--- src/rtl/random_word_arbiter.sv ---
// random_word_arbiter: two-requester round-robin arbiter that assembles
// WORD_W-bit random words from a free-running external LFSR bit stream.
module random_word_arbiter #(
  parameter int          WORD_W = 8,
  parameter logic [31:0] SEED   = 32'hACE12024
) (
  input  logic              clock,
  input  logic              reset,
  input  logic [1:0]        req,
  output logic [1:0]        grant,
  output logic              rsp_valid,
  input  logic              rsp_ready,
  output logic              rsp_id,
  output logic [WORD_W-1:0] rsp_word,
  input  logic              reseed_req,
  input  logic [31:0]       reseed_value,
  output logic              reseed_ack,
  output logic [31:0]       lfsr_seed,
  output logic              lfsr_load_seed,
  input  logic              lfsr_bit
);

  localparam int CW = (WORD_W > 2) ? $clog2(WORD_W) : 1;
  localparam logic [CW-1:0] CNT_LAST = CW'(WORD_W - 1);

  typedef enum logic [2:0] {
    INIT,
    IDLE,
    LOAD,
    GATHER,
    PRESENT
  } state_t;

  state_t        state_q;
  logic          ptr_q;
  logic [CW-1:0] cnt_q;
  logic          win_d;
  logic [31:0]   seed_d;

  // Round-robin pick: pointer owner wins if asking, else the other one.
  always_comb begin
    win_d = ptr_q;
    if (!req[ptr_q]) begin
      win_d = ~ptr_q;
    end
  end

  // A zero seed would lock the LFSR, so fall back to the default.
  always_comb begin
    seed_d = reseed_value;
    if (reseed_value == 32'd0) begin
      seed_d = SEED;
    end
  end

  // Main FSM; every output is a register updated here.
  always_ff @(posedge clock or negedge reset) begin
    if (!reset) begin
      state_q        <= INIT;
      grant          <= 2'b00;
      rsp_valid      <= 1'b0;
      rsp_id         <= 1'b0;
      rsp_word       <= '0;
      reseed_ack     <= 1'b0;
      lfsr_load_seed <= 1'b0;
      lfsr_seed      <= SEED;
      ptr_q          <= 1'b0;
      cnt_q          <= '0;
    end else begin
      lfsr_load_seed <= 1'b0;
      reseed_ack     <= 1'b0;
      unique case (state_q)
        INIT: begin
          lfsr_load_seed <= 1'b1;
          lfsr_seed      <= SEED;
          state_q        <= IDLE;
        end
        IDLE: begin
          if (reseed_req) begin
            lfsr_load_seed <= 1'b1;
            reseed_ack     <= 1'b1;
            lfsr_seed      <= seed_d;
            state_q        <= LOAD;
          end else if (req != 2'b00) begin
            grant    <= win_d ? 2'b10 : 2'b01;
            rsp_id   <= win_d;
            cnt_q    <= '0;
            rsp_word <= '0;
            state_q  <= GATHER;
          end
        end
        LOAD: begin
          state_q <= IDLE;
        end
        GATHER: begin
          rsp_word <= {rsp_word[WORD_W-2:0], lfsr_bit};
          cnt_q    <= cnt_q + CW'(1);
          if (cnt_q == CNT_LAST) begin
            rsp_valid <= 1'b1;
            state_q   <= PRESENT;
          end
        end
        PRESENT: begin
          if (rsp_ready) begin
            rsp_valid <= 1'b0;
            grant     <= 2'b00;
            ptr_q     <= ~rsp_id;
            state_q   <= IDLE;
          end
        end
        default: begin
          state_q <= INIT;
        end
      endcase
    end
  end

endmodule
--- config.mk ---
export PLATFORM = ihp-sg13g2
export DESIGN_NAME = random_word_arbiter
export DESIGN_NICKNAME = d
export VERILOG_FILES = /design/src/rtl/random_word_arbiter.sv
export SDC_FILE = /design/constraint.sdc
export NUM_CORES = 1
export LEC_CHECK = 0
export BUFFER_PORTS_ARGS = -buffer_cell sg13g2_buf_2
export CAP_MARGIN = 20
export CORE_MARGIN = 25
export CORE_UTILIZATION = 45
export DETAILED_ROUTE_END_ITERATION = 16
export PLACE_DENSITY = 0.75
export SLEW_MARGIN = 0
export SYNTH_ARGS = -nofsm -noshare
export SYNTH_HDL_FRONTEND = slang
export SYNTH_SLANG_ARGS = --single-unit
--- constraint.sdc ---
create_clock -name clock -period 0.8 [get_ports clock]
set_input_delay 0.16 -clock clock [delete_from_list [all_inputs] [get_ports clock]]
set_output_delay 0.16 -clock clock [all_outputs]
set_load 0.005 [all_outputs]
==> qor.yml <==
run_status: "finished with violations"
violated_checks: "setup timing"
fin_crit_ns: 0.925
n_fill_cell: 404
final-max-slew-violation-count: 0
worst_path_most_repeated_cell: "buf_2"
dpl-instance-area_um2: 5530
final-setup-viol-count: 48
leakagePower_nw: 201
yosys.area.top_type_share_pct: 63.5
postLayoutCoreUtil_pct: 70.8
port_buffers: 84
avgRoutedWirePerCell_um: 26.2
cts_htree_levels: 3
start_util_pct: 47.7
post_synth_instance_area_um2: 4090
synth_top_cells_by_area: "dfrbpq_1 63%, a22oi_1 5.6%, inv_1 4.8%, o21ai_1 4.4%, a21o_1 4.0%"
later_pin_clock_latency_in_the_skew_report_ns: 0.23
synth.avg_cell_area_um2: 18.8
die_width_um: 145
number_of_antenna_violations_at_the_first_check_in_global_routing: 0
cp-end-kind: "flip-flop"
cts.path.max_buffers: 2
metal4WireLength_um: 216
critical_path.startpoint_type: "flip-flop"
drt_pre_antenna_iters: 4
yosysWarnings: 1
layout-drive-gt1-share_pct: 37.9
finalWorstSetupSlack_ns: -0.125
antennaDiodeCount: 0
grt.total_usage_pct: 6.61
floorplan.die.height_um: 145
routed_via_count: 2167
synth.ff_latch_count: 53
crit_arrival_ns: 1.05
tap-cell-count: 0
root_buffer: "buf_4"
clkSlewWorstSetupHoldPaths_ns: 0.05
timing.setup.critical_path_class: "reg -> reg"
ys_types: 24
timing.critical_path.max_delay_family: "buffers and inverters"
final_antenna_net_count: 0
grt_pass1_wl_mm: 15.5
globalplace.congestion: 0.530
layout-area-overhead-vs-synth_pct: 48.5
detailed_route_wl_mm: 10.6
core_region_area_um2: 8580
path_cells: "nor2_2 -> buf_1 -> nand2_2 -> buf_2 -> buf_2 -> a22oi_1 -> inv_1"
netlist_instances: 218
grt.overflow.total: 0
synth_top_cell_by_area: "dfrbpq_1"
worst-path-buf-inv: 4
max-vdd-ir-drop_v: 0.0109
max_clock_freq_ghz: 1.08
holdCritPathClass: "in -> reg"
design.portCount: 85
worst_path_largest_cell_delay_ns: 0.20
critical_path_peak_fanout: 4
slew_headroom_pct: 90.3
min_period_over_period_pct: 116
grt_start_max_net_pins: 9
fanout_violations: 0
synth_fp_nets: 257
rsz_0062_raised_after_global_routing: "true"
full_die_area_um2: 21100
primary_flip_flop_cell_chosen_by_synthesis_mapping: "dfrbpq_1"
hold_buffer_count_at_cts: 0
final.hold.worst_slack_ns: 0.123
via_count_of_the_first_global_routing_pass: 2257
final_cell_area_um2: 6080
cts_inserted_buffers: 9
power.density_nw_per_um2: 1690
drv.max_cap_violation_count: 0
detail_route.drc_violations: 0
drt-vias-per-instance: 5.36
cts.sink_count: 53
cts_tree: "built"
drt_first_iter_violations: 100
worstPathRequired_ns: 0.92
rows: 24
tightestPinTransition_ns: 0.244
final_hold_viol_count: 0
wl_metal2_mm: 6.13
clk_skew_ns: 0.00563
synth_sequential_area_ratio_pct: 63.5
place.detailed.hpwl_mm: 8.30
wl_metal3_mm: 4.23
finalNetCount: 438
cp_slowest_cell: "dfrbpq_2"
==> metal layers <==
metal	GRT usage, %	vias up	part of all wire (%)
Metal5	0	-	0
Metal2	17.8	966	58
Metal4	0	0	2.0
Metal1	-	1153	-
Metal3	9.54	48	40
==> sequential cells by signal, summed over array words and instances, names as in the netlist <==
signal and count:
lfsr_seed 32, rsp_word 8, cnt_q 3, state_q 3, grant 2, lfsr_load_seed 1
ptr_q 1, reseed_ack 1, rsp_id 1, rsp_valid 1
==> worst paths after layout <==
kind / cells after the start / slack [ns] / endpoint / start
min in group asynchronous: 1 / 0.17 / lfsr_seed[19] / reset
worst max-delay path: 7 / -0.12 / lfsr_seed[20] / state_q[1]
max in group asynchronous: 2 / 0.37 / state_q[2] / reset
worst min register to register: 2 / 0.29 / lfsr_seed[16] / lfsr_seed[16]
worst min-delay path: 3 / 0.12 / lfsr_seed[19] / reseed_value[19]
worst max register to register: 7 / -0.12 / lfsr_seed[20] / state_q[1]
==> area by class of cell <==
class | instances | area, um2 | share of cell area, %
multi-input cells | 119 | 1320 | 21.6
clock buffers | 13 | 160 | 2.63
inverters | 36 | 209 | 3.43
repair buffers | 180 | 1770 | 29.1
clock inverters | 3 | 16.3 | 0.269
flip-flops and latches | 53 | 2610 | 42.9
==> cell usage after synthesis (all sizes together), types with 4 or more instances <==
cell and count:
a22oi 21, nor2 6, dfrbpq 53, a21o 13, nor4 10, o21ai 20, nand2 16, and2 10
nor3 4, buf 10, a21oi 4, inv 36
==> where the power goes <==
| group | internal (mW) | switching (mW) |
|---|---|---|
| combinational | 1.99 | 1.57 |
| clock | 0.482 | 0.569 |
| sequential | 5.25 | 0.425 |
| total | 7.72 | 2.56 |
==> worst min-delay path: cells and delay by family <==
| family | cells | cell delay [ns] |
|---|---|---|
| buffers and inverters | 2 | 0.09 |
| AO/OA/AOI/OAI | 1 | 0.07 |
==> through the flow <==
stage | power (mW) | worst slack [ns] | TNS [ns] | instances
6_report | 10.3 | -0.125 | -4.46 | 404
5_1_grt | 10.9 | -0.190 | -7.45 | 404
4_1_cts | 10.0 | -0.0964 | -2.89 | 400
3_5_place_dp | 8.65 | -0.309 | -6.15 | 374
3_3_place_gp | 8.52 | -0.241 | -5.01 | 374
2_1_floorplan | 6.98 | -0.0727 | -2.17 | 218
==> cells by family after synthesis <==
group                  after synthesis  synth area share [%]
and+or+nand+nor                     59                  13.3
muxes                                2                 0.887
buffers and inverters               46                  7.45
AOI/OAI and AO/OA                   58                  14.9
DFF                                 53                  63.5
==> what timing repair did <==
action / in CTS / in global routing
setup buffers: 10 / 6
setup endpoints to repair: 51 / 53
resized for setup: 27 / 23
pin swaps: 13 / 13
cloned: 0 / 0
==> placed cells by master (no fill, tap or decap), types with 2 or more instances in the layout <==
master and n:
mux2_1 2, o21ai_1 20, nand2_1 14, buf_4 10, dfrbpq_1 48, and2_1 8
a22oi_1 21, a21o_1 13, a21oi_1 3, nand4_1 2, nor4_2 6, and2_2 2
inv_1 38, nor2b_2 2, nor3_2 4, nand2b_1 3, nor4_1 4, nand3b_1 2
nor2_1 3, dfrbpq_2 5, nor2_2 3, and4_1 2, buf_8 17, nand2_2 2
buf_2 99, buf_1 67
Note: power is estimated with default switching activity, not from simulation.
